[config.mk]
export PLATFORM = ihp-sg13g2
export DESIGN_NAME = prog_ctr_seq
export DESIGN_NICKNAME = d
export VERILOG_FILES = /design/src/rtl/prog_ctr_pkg.sv /design/src/rtl/prog_ctr_ret_stack.sv /design/src/rtl/prog_ctr_seq.sv
export SDC_FILE = /design/constraint.sdc
export NUM_CORES = 1
export LEC_CHECK = 0
export BUFFER_PORTS_ARGS = -buffer_cell sg13g2_buf_2
export CAP_MARGIN = 15
export CORE_UTILIZATION = 52
export DETAILED_ROUTE_END_ITERATION = 8
export PLACE_DENSITY_LB_ADDON = 0.25
export RECOVER_POWER = 50
export SYNTH_ARGS = -nofsm -noshare
export SYNTH_HDL_FRONTEND = slang
export SYNTH_SLANG_ARGS = --single-unit
[constraint.sdc]
create_clock -name Clk -period 4.1 [get_ports Clk]
set_clock_uncertainty 0.05 [all_clocks]
set_input_delay 0.205 -clock Clk [delete_from_list [all_inputs] [get_ports Clk]]
set_output_delay 0.205 -clock Clk [all_outputs]
set_load 0.1 [all_outputs]
[src/rtl/prog_ctr_pkg.sv]
// Shared types for the program-counter sequencer: FSM states and next-PC sources.
package prog_ctr_pkg;

    typedef enum logic [1:0] {
        ST_IDLE = 2'd0,
        ST_RUN  = 2'd1,
        ST_DONE = 2'd2
    } pc_state_e;

    typedef enum logic [2:0] {
        SEL_HOLD = 3'd0,
        SEL_INC  = 3'd1,
        SEL_ABS  = 3'd2,
        SEL_REL  = 3'd3,
        SEL_CALL = 3'd4,
        SEL_RET  = 3'd5
    } pc_sel_e;

    // A redirect is any next-PC source that leaves the sequential flow.
    function automatic logic is_redirect(input pc_sel_e sel);
        return (sel == SEL_ABS) || (sel == SEL_REL) ||
               (sel == SEL_CALL) || (sel == SEL_RET);
    endfunction

endpackage

[src/rtl/prog_ctr_ret_stack.sv]
// Return-address LIFO with zero-latency pop: data_o always shows the top entry.
module prog_ctr_ret_stack
    import prog_ctr_pkg::*;
#(
    parameter int L        = 10,
    parameter int RS_DEPTH = 4
) (
    input  logic         clk_i,
    input  logic         srst_i,
    input  logic         clr_i,
    input  logic         push_i,
    input  logic         pop_i,
    input  logic [L-1:0] data_i,
    output logic [L-1:0] data_o,
    output logic         full_o,
    output logic         empty_o
);

    localparam int AW = $clog2(RS_DEPTH);

    logic [L-1:0]  mem_q [RS_DEPTH];
    logic [AW:0]   cnt_q;
    logic [AW:0]   cnt_d;
    logic [AW-1:0] top_idx;
    logic [AW-1:0] wr_idx;

    assign wr_idx  = cnt_q[AW-1:0];
    assign top_idx = cnt_q[AW-1:0] - AW'(1);
    assign full_o  = (cnt_q == (AW+1)'(RS_DEPTH));
    assign empty_o = (cnt_q == '0);
    assign data_o  = mem_q[top_idx];

    always_comb begin
        cnt_d = cnt_q;
        if (clr_i) begin
            cnt_d = '0;
        end else if (push_i && !full_o) begin
            cnt_d = cnt_q + (AW+1)'(1);
        end else if (pop_i && !empty_o) begin
            cnt_d = cnt_q - (AW+1)'(1);
        end
    end

    always_ff @(posedge clk_i) begin
        if (srst_i) begin
            cnt_q <= '0;
        end else begin
            cnt_q <= cnt_d;
        end
    end

    // Entries themselves need no reset; the count alone defines validity.
    generate
        for (genvar gi = 0; gi < RS_DEPTH; gi++) begin : g_entry
            always_ff @(posedge clk_i) begin
                if (!srst_i && !clr_i && push_i && !full_o && wr_idx == AW'(gi)) begin
                    mem_q[gi] <= data_i;
                end
            end
        end
    endgenerate

endmodule

[src/rtl/prog_ctr_seq.sv]
// Program-counter sequencer: IDLE/RUN/DONE FSM, branches, call/return stack, sticky stack error.
// Optional taken-redirect counter output BranchCnt enabled by PROG_CTR_BRANCH_CNT_EN.
module prog_ctr_seq
    import prog_ctr_pkg::*;
#(
    parameter int L          = 10,
    parameter int RS_DEPTH   = 4,
    parameter int START_ADDR = 0,
    parameter int CW         = 8
) (
    input  logic         Clk,
    input  logic         Reset,
    input  logic         Start,
    input  logic         Stall,
    input  logic         Halt,
    input  logic         Cond,
    input  logic         BranchAbs,
    input  logic         BranchRel,
    input  logic         Call,
    input  logic         Ret,
    input  logic [L-1:0] Target,
    output logic [L-1:0] ProgCtr,
`ifdef PROG_CTR_BRANCH_CNT_EN
    output logic [CW-1:0] BranchCnt,
`endif
    output logic         Running,
    output logic         Done,
    output logic         StackErr
);

    localparam logic [L-1:0] START_PC = L'(START_ADDR);

    pc_state_e    state_q, state_d;
    pc_sel_e      sel;
    logic [L-1:0] pc_q, pc_d;
    logic         err_q, err_d;
    logic         stk_push, stk_pop, stk_clr;
    logic         stk_full, stk_empty;
    logic [L-1:0] stk_top;
    logic [L-1:0] pc_inc;

    assign pc_inc = pc_q + L'(1);

    prog_ctr_ret_stack #(
        .L        (L),
        .RS_DEPTH (RS_DEPTH)
    ) u_ret_stack (
        .clk_i   (Clk),
        .srst_i  (Reset),
        .clr_i   (stk_clr),
        .push_i  (stk_push),
        .pop_i   (stk_pop),
        .data_i  (pc_inc),
        .data_o  (stk_top),
        .full_o  (stk_full),
        .empty_o (stk_empty)
    );

    // FSM next state and next-PC source selection.
    always_comb begin
        state_d  = state_q;
        sel      = SEL_HOLD;
        err_d    = err_q;
        stk_push = 1'b0;
        stk_pop  = 1'b0;
        stk_clr  = 1'b0;
        case (state_q)
            ST_IDLE, ST_DONE: begin
                if (Start) begin
                    state_d = ST_RUN;
                    stk_clr = 1'b1;
                end
            end
            ST_RUN: begin
                if (Halt) begin
                    state_d = ST_DONE;
                end else if (Stall) begin
                    sel = SEL_HOLD;
                end else if (Ret) begin
                    if (stk_empty) begin
                        sel   = SEL_INC;
                        err_d = 1'b1;
                    end else begin
                        sel     = SEL_RET;
                        stk_pop = 1'b1;
                    end
                end else if (Call) begin
                    if (stk_full) begin
                        sel   = SEL_INC;
                        err_d = 1'b1;
                    end else begin
                        sel      = SEL_CALL;
                        stk_push = 1'b1;
                    end
                end else if (BranchAbs && Cond) begin
                    sel = SEL_ABS;
                end else if (BranchRel && Cond) begin
                    sel = SEL_REL;
                end else begin
                    sel = SEL_INC;
                end
            end
            default: state_d = ST_IDLE;
        endcase
    end

    // Next-PC mux; a start always restarts from the configured entry point.
    always_comb begin
        pc_d = pc_q;
        if (stk_clr) begin
            pc_d = START_PC;
        end else begin
            case (sel)
                SEL_INC:  pc_d = pc_inc;
                SEL_ABS:  pc_d = Target;
                SEL_REL:  pc_d = pc_q + Target;
                SEL_CALL: pc_d = Target;
                SEL_RET:  pc_d = stk_top;
                default:  pc_d = pc_q;
            endcase
        end
    end

    always_ff @(posedge Clk) begin
        if (Reset) begin
            state_q <= ST_IDLE;
            pc_q    <= START_PC;
            err_q   <= 1'b0;
        end else begin
            state_q <= state_d;
            pc_q    <= pc_d;
            err_q   <= err_d;
        end
    end

    assign ProgCtr  = pc_q;
    assign StackErr = err_q;
    assign Running  = (state_q == ST_RUN);
    assign Done     = (state_q == ST_DONE);

`ifdef PROG_CTR_BRANCH_CNT_EN
    logic [CW-1:0] cnt_q, cnt_d;

    always_comb begin
        cnt_d = cnt_q;
        if (stk_clr) begin
            cnt_d = '0;
        end else if (is_redirect(sel) && cnt_q != '1) begin
            cnt_d = cnt_q + CW'(1);
        end
    end

    always_ff @(posedge Clk) begin
        if (Reset) begin
            cnt_q <= '0;
        end else begin
            cnt_q <= cnt_d;
        end
    end

    assign BranchCnt = cnt_q;
`endif

endmodule

==> metrics, run 1 <==
RSZ-0062 raised after global routing false; CTS tree built; Max Slew Vio Count 0; vias in the first global route 2878; Vias per Instance 6.26; DIE HEIGHT 146 um; PortBufs 32; top post-synthesis cells by count dfrbpq_1 (56), mux2_1 (40), nand2_1 (32); setup TNS 0 ns; Post-CTS Setup Repair Bufs 0; Syn. warnings 1; starting density of the core 53.0%; area grow syn2layout 8.60%; nature of the critical path startpoint flop; relative slew slack 82.9%; Worst R2R Start state_q[0]; fin crit period 1.86 ns; pin count of the biggest net entering global routing 9; Distinct cells, synth 36; Setup crit start state_q[0]; H-tree depth 3; Fmax 536 MHz; main area contributors after synthesis dfrbpq_1 (43%), mux2_1 (11%), mux4_1 (5.9%); root buffer cell buf_4; total grt overflow 0; num rows 29; max-cap viol count 0; post-CTS resize count 0; hpwl dp 8.62 mm; layout cell share with drive strength beyond 1 6.55%; Sw Ratio 16.3%; CTS max path bufs 2; setup slack, reg-to-reg 2.24 ns; Clk pwr share 19.1%; final hold slack 0.0554 ns; Tot GR Track Use 7.17%; hold path depth 2; multi-input logic area 3190 sq um; Storage cell area 2740 sq um; endpoints failing setup 0; # hold bufs at CTS 0; Ports 33; top-count cell post-synth dfrbpq_1; Crit Path Class reg2reg; # diodes 0; post-synth top area cell dfrbpq_1; post-route ant nets 0; Seq cells post-synth 56; routed vias 2773; CTS Buf Count 9; Detailed Route WL 10.8 mm; max-fanout violation count 0; initial detailed-routing violation count 164; Net Sw Power 0.165 mW; Synth top area share 42.8%; Tcrit/Tclk final 45.5%; final-layout fill cell count 669; Mapped Avg Cell Area 18.0 sq um; register area share after synthesis 42.8%; die footprint 21300 sq um; mapped cell area 6420 sq um; initial antenna violation count 0; slew at the pin closest to its max-slew limit 0.430 ns; Hold Path Class in2reg; Worst-path clk slew 0.05 ns; Mapped Cells 356; Leakage 347 nW; cells on worst reg2reg path 7; drt pass-1 iters 4; Flop pwr share 73.7%; clock sink count 56; cell area power density 145 nW/um^2; Reg-to-Reg End u_ret_stack.mem_q[3][9]; n_taps 0; Most used DFF post-synth dfrbpq_1; Core ar. 12100 sq um; crit path capture type flop; Worst Path Max Fanout 8; layout net count 465; wire length of the first global-routing pass 17.7 mm; Critical Path RT 4.17 ns; Int Pwr 0.846 mW; die width 146 um; later-pin clock latency in the skew report 0.24 ns; final hold violation count 0; status finished, final reports clean; crit path to u_ret_stack.mem_q[3][9]; combinational share of power 7.2%; worst-case vdd ir drop 1.56 mV; placer congestion estimate 0.455; # DRC 0; Data arrival, critical path 1.93 ns; DR WL/cell 24.4 um
## per-stage QoR
step | instances | power [mW] | setup WS, ns | util [%] | area [sq um]
final | 443 | 1.01 | 2.24 | 57.6 | 6970
after global routing | 443 | 1.04 | 2.02 | 57.6 | 6970
after CTS | 443 | 1.02 | 2.39 | 58.0 | 7020
after detailed placement | 434 | 0.828 | 2.33 | 56.9 | 6890
after global placement | 434 | 0.827 | 2.40 | 56.9 | 6890
after floorplan | 411 | 0.810 | 2.48 | - | 6810
## state kept, by name, indices dropped and copies added (netlist names)
signal	cells
state_q	2
u_ret_stack.cnt_q	3
u_ret_stack.mem_q	40
StackErr	1
ProgCtr	10
## cell usage in the layout (no fill, tap or decap), drive strengths merged, types with 13 or more instances in the layout
| cell type | synthesis | routed |
|---|---|---|
| nand2 | 32 | 32 |
| o21ai | 22 | 22 |
| a21oi | 13 | 13 |
| buf | 34 | 66 |
| dfrbpq | 56 | 56 |
| a221oi | 14 | 14 |
| a22oi | 13 | 13 |
| nor2 | 26 | 26 |
| mux2 | 40 | 40 |
| xnor2 | 15 | 15 |
| tiehi | 1 | 56 |
## area by class of cell
class | instances | share of cell area (%)
tie | 56 | 5.83
timing repair buffer | 57 | 6.43
multi-input combinational | 256 | 45.8
clock buffer | 9 | 1.88
sequential | 56 | 39.4
inverter | 9 | 0.703
## how the worst min path moves through the flow
stage,from,endpoint,slack (ns)
floorplan,Reset,StackErr,0.21
global placement,u_ret_stack.mem_q[1][0],u_ret_stack.mem_q[1][0],0.23
detailed placement,u_ret_stack.mem_q[0][0],u_ret_stack.mem_q[0][0],0.23
CTS,Reset,state_q[0],0.04
global route,Reset,StackErr,0.03
finish,Reset,StackErr,0.06
## power by group through the flow
stage	clock network, mW	logic, mW	registers [mW]
after CTS	0.200	0.0724	0.744
after floorplan	0	0.0490	0.761
after global placement	0	0.0712	0.756
after global routing	0.218	0.0797	0.744
after detailed placement	0	0.0720	0.756
final	0.194	0.0727	0.745
## routing by layer
layer | up-vias | wire (um) | global-route usage [%]
Metal4 | 0 | 317 | 0
Metal5 | - | 0 | 0
Metal3 | 67 | 5020 | 11.7
Metal2 | 1268 | 5480 | 17.6
Metal1 | 1438 | - | -
## critical path, cell delays in order, from the launching register on
cell	delay (ns)
dfrbpq_1	0.21
nand2b_1	0.11
nor3_1	0.32
and2_1	0.24
nand4_1	0.17
nor2_1	0.18
buf_1	0.25
mux2_1	0.22
## kinds of logic (layout without fill, tap and decap cells)
kind of cell | after synthesis | after routing | synth area share [%]
XOR/XNOR | 25 | 25 | 5.66
multiplexers | 50 | 50 | 17.3
AO/OA/AOI/OAI | 68 | 68 | 11.5
other | 1 | 56 | 0.113
AND/OR/NAND/NOR | 113 | 113 | 15.7
flip-flops | 56 | 56 | 42.8
buffers and inverters | 43 | 75 | 7.01
Power figures use the tool's default switching activity.
==> run 2: changes to the inputs <==
clock period = 1.8 ns   (was 4.1 ns; I/O delays follow)
==> metrics, run 2 (synthesis results as in run 1) <==
clock sink count 56; CTS tree built; crit path buf inv count 1; initial antenna violation count 0; total grt overflow 0; nature of the critical path startpoint flop; drt pass-1 iters 4; fin crit period 1.56 ns; Detailed Route WL 10.8 mm; Fmax 641 MHz; hpwl dp 8.65 mm; final hold violation count 0; root buffer cell buf_4; crit-path cells xor2_1 -> a21oi_1 -> and2_1 -> nand4_1 -> nor2_2 -> buf_2 -> mux2_1; num rows 29; routed vias 2759; slew at the pin closest to its max-slew limit 0.428 ns; Data arrival, critical path 1.63 ns; H-tree depth 3; pin count of the biggest net entering global routing 9; die footprint 21300 sq um; PnR worst setup slack 0.241 ns; setup TNS 0 ns; Crit Path Class reg2reg; max-fanout violation count 0; max reg flops 40; DIE HEIGHT 146 um; Ports 33; n_taps 0; vias in the first global route 2846; final-layout fill cell count 648; Max Slew Vio Count 0; # DRC 0; Tcrit/Tclk final 86.6%; PortBufs 32; pre-CTS setup slack 0.303 ns; DR WL/cell 24.1 um; Worst Path Max Fanout 8; area grow syn2layout 9.87%; Crit path largest cell delay 0.23 ns; Storage cell area 2740 sq um; CTS max path bufs 2; max-cap viol count 0; status finished, final reports clean; # diodes 0; multi-input logic area 3210 sq um; crit path capture type flop; post-CTS resize count 0; Worst-path clk slew 0.05 ns; final hold slack 0.0463 ns; layout cell share with drive strength beyond 1 8.02%; commonest non-fill, non-tap cells in the layout dfrbpq_1 (56), tiehi (56), mux2_1 (40), buf_1 (40), nand2_1 (32); final instance area 7050 sq um; placer congestion estimate 0.449; instance area at placement 6930 sq um; later-pin clock latency in the skew report 0.24 ns; endpoints failing setup 0; starting density of the core 53.0%; Vias per Instance 6.14; layout net count 471; cell area power density 326 nW/um^2; Hold Path Class in2reg; wire length of the first global-routing pass 17.4 mm; Largest Register u_ret_stack.mem_q; die width 146 um; Core ar. 12100 sq um; cell family with most CP delay simple AND/OR/NAND/NOR gates; relative slew slack 82.9%; post-route ant nets 0; crit path max-delay cell type dfrbpq_1; CTS Buf Count 9; worst-case vdd ir drop 3.52 mV; RSZ-0062 raised after global routing false; Tot GR Track Use 7.07%; initial detailed-routing violation count 189; Leakage 344 nW; Critical Path RT 1.87 ns
run 2: cell types whose count changed in the layout (fill, tap and decap cells not counted):
cell           change
nor2_1             -3
nor2_2             +3
buf_1              +2
buf_2              +2
buf_4              +1
dlygate4sd3_1      +1
nor3_1             -1
nor3_2             +1
run 2: worst paths after layout:
path | from | end | slack (ns) | cells after the start
setup / recovery | u_ret_stack.cnt_q[2] | u_ret_stack.mem_q[3][6] | 0.24 | 7
hold / removal | Start | state_q[1] | 0.05 | 4
setup reg to reg | u_ret_stack.cnt_q[2] | u_ret_stack.mem_q[3][6] | 0.24 | 7
hold reg to reg | u_ret_stack.mem_q[1][0] | u_ret_stack.mem_q[1][0] | 0.25 | 2
run 2: layout make-up:
type | instances | area share (%)
clock buffer | 9 | 1.85
timing repair buffer | 63 | 7.26
tie | 56 | 5.77
multi-input combinational | 256 | 45.5
sequential | 56 | 38.9
inverter | 9 | 0.695
run 2: layer usage:
metal	share of wire [%]	vias up	global-route usage (%)	routed length, um
Metal1	-	1443	-	-
Metal2	52	1249	17.4	5610
Metal3	45	67	11.5	4920
Metal4	2.8	0	0	300
Metal5	0	-	0	0
run 2: worst min-delay path: cells and delay by family:
kind | cells | cell delay, ns
and+or+nand+nor | 1 | 0.04
AOI/OAI and AO/OA | 1 | 0.08
buffers and inverters | 2 | 0.09
run 2: through the flow:
| step | std cells | utilization [%] | power [mW] |
|---|---|---|---|
| 2_1_floorplan | 411 | - | 1.85 |
| 3_3_place_gp | 439 | 57.3 | 1.88 |
| 3_5_place_dp | 439 | 57.3 | 1.89 |
| 4_1_cts | 449 | 58.5 | 2.32 |
| 5_1_grt | 449 | 58.2 | 2.37 |
| 6_report | 449 | 58.2 | 2.30 |
run 2: what timing repair did:
| action | in CTS | in global routing |
|---|---|---|
| hold buffers | 1 | 0 |
| setup buffers | 0 | 0 |
| hold endpoints to repair | 3 | 0 |
run 2: report_power, final:
group          switching, mW  internal [mW]  total, mW
registers            0.00655           1.69       1.70
clock network          0.250          0.184      0.434
logic                  0.112         0.0551      0.168
total                  0.369           1.93       2.30
==> run 3: changes to the inputs <==
--- a/config.mk
+++ b/config.mk
@@ -9,2 +9,3 @@
 export CAP_MARGIN = 15
+export CORE_ASPECT_RATIO = 1.25
 export CORE_UTILIZATION = 52
--- a/constraint.sdc
+++ b/constraint.sdc
@@ -4,2 +4,2 @@
 set_output_delay 0.09 -clock Clk [all_outputs]
-set_load 0.1 [all_outputs]
+set_load 0.05 [all_outputs]
==> metrics, run 3 (synthesis results as in run 1) <==
Detailed Route WL 11.6 mm; initial antenna violation count 0; routed vias 2845; Data arrival, critical path 1.65 ns; Max Slew Vio Count 0; DIE HEIGHT 159 um; hpwl dp 9.18 mm; num rows 32; Fmax 632 MHz; final hold violation count 0; cell family with most CP delay compound AO/OA/AOI/OAI gates; initial detailed-routing violation count 248; # DRC 0; RSZ-0062 raised after global routing false; final-layout fill cell count 658; final instance area 7060 sq um; status finished, final reports clean; commonest non-fill, non-tap cells in the layout dfrbpq_1 (56), tiehi (56), buf_1 (43); # diodes 0; multi-input logic area 3210 sq um; CTS tree built; crit path buf inv count 1; layout cell share with drive strength beyond 1 7.56%; post-route ant nets 0; Worst Path Max Fanout 8; Finished Layout Cells 450; instance area at placement 6950 sq um; wire length of the first global-routing pass 18.9 mm; Crit Path Class reg2reg; max reg flops 40; DR WL/cell 25.8 um; Tcrit/Tclk final 87.9%; max-cap viol count 0; Tot GR Track Use 7.76%; post-layout util 59.0%; PortBufs 32; crit-path cells nor2_1 -> a221oi_1 -> nand4_1 -> buf_1 -> mux2_1; root buffer cell buf_4; Largest Register u_ret_stack.mem_q; Hold Path Class in2reg; Worst-path clk slew 0.05 ns; vias in the first global route 2868; CTS max path bufs 2; later-pin clock latency in the skew report 0.24 ns; relative slew slack 82.6%; fin crit period 1.58 ns; Critical Path RT 1.87 ns; placed cells 440; cell area power density 327 nW/um^2; drt pass-1 iters 4; area grow syn2layout 10.0%; worst-case vdd ir drop 3.11 mV; crit path max-delay cell type a221oi_1; Post-CTS Setup Repair Bufs 0; max-fanout violation count 0; CTS Buf Count 9; Tot Pwr 2.31 mW; pin count of the biggest net entering global routing 9; Storage cell area 2740 sq um; Vias per Instance 6.32; placer congestion estimate 0.436; crit path capture type flop; total grt overflow 0; Leakage 332 nW; layout net count 472; Ports 33; slew at the pin closest to its max-slew limit 0.436 ns; setup TNS 0 ns; Crit path largest cell delay 0.39 ns; H-tree depth 3; clock sink count 56; Core ar. 12000 sq um; starting density of the core 53.6%; die width 134 um; die footprint 21400 sq um; nature of the critical path startpoint flop; n_taps 0; endpoints failing setup 0
## run 3: layout make-up
cell class | count | area share, %
flip-flops and latches | 56 | 38.9
tie cells | 56 | 5.76
inverters | 9 | 0.694
repair buffers | 64 | 7.43
clock buffers | 9 | 1.85
multi-input cells | 256 | 45.4
## run 3: timing repair
action	4_1_cts	5_1_grt
gates resized for setup	0	0
hold endpoints to repair	3	0
hold buffers	1	0
## run 3: through the flow
step	hold WS (ns)	setup WS [ns]
final	0.0303	0.218
after global routing	0.0251	0.0857
after CTS	0.0141	0.241
after detailed placement	0.187	0.260
after global placement	0.185	0.277
after floorplan	0.0928	0.389
## run 3: final timing paths
kind / slack, ns / start / cells after the start / end
max: 0.22 / u_ret_stack.cnt_q[0] / 5 / u_ret_stack.mem_q[0][5]
min: 0.03 / Start / 4 / state_q[1]
min reg2reg: 0.25 / u_ret_stack.mem_q[1][0] / 2 / u_ret_stack.mem_q[1][0]
max reg2reg: 0.22 / u_ret_stack.cnt_q[0] / 5 / u_ret_stack.mem_q[0][5]
## run 3: tightest hold or removal path: cells and delay by family
kind	cells	cell delay, ns
buffers and inverters	2	0.09
and+or+nand+nor	1	0.04
AOI/OAI and AO/OA	1	0.06
## run 3: routing by layer
metal,vias up,global-route usage (%),wire length [um],share of wire [%]
Metal1,1450,-,-,-
Metal3,82,11.7,5000,43
Metal5,-,0,0,0
Metal4,0,0.106,546,4.7
Metal2,1313,20.1,6060,52
## run 3: power by group
group / total (mW) / switching [mW] / internal, mW
Sequential: 1.69 / 0.00608 / 1.69
Combinational: 0.159 / 0.103 / 0.0555
Clock: 0.453 / 0.268 / 0.185
Total: 2.31 / 0.377 / 1.93
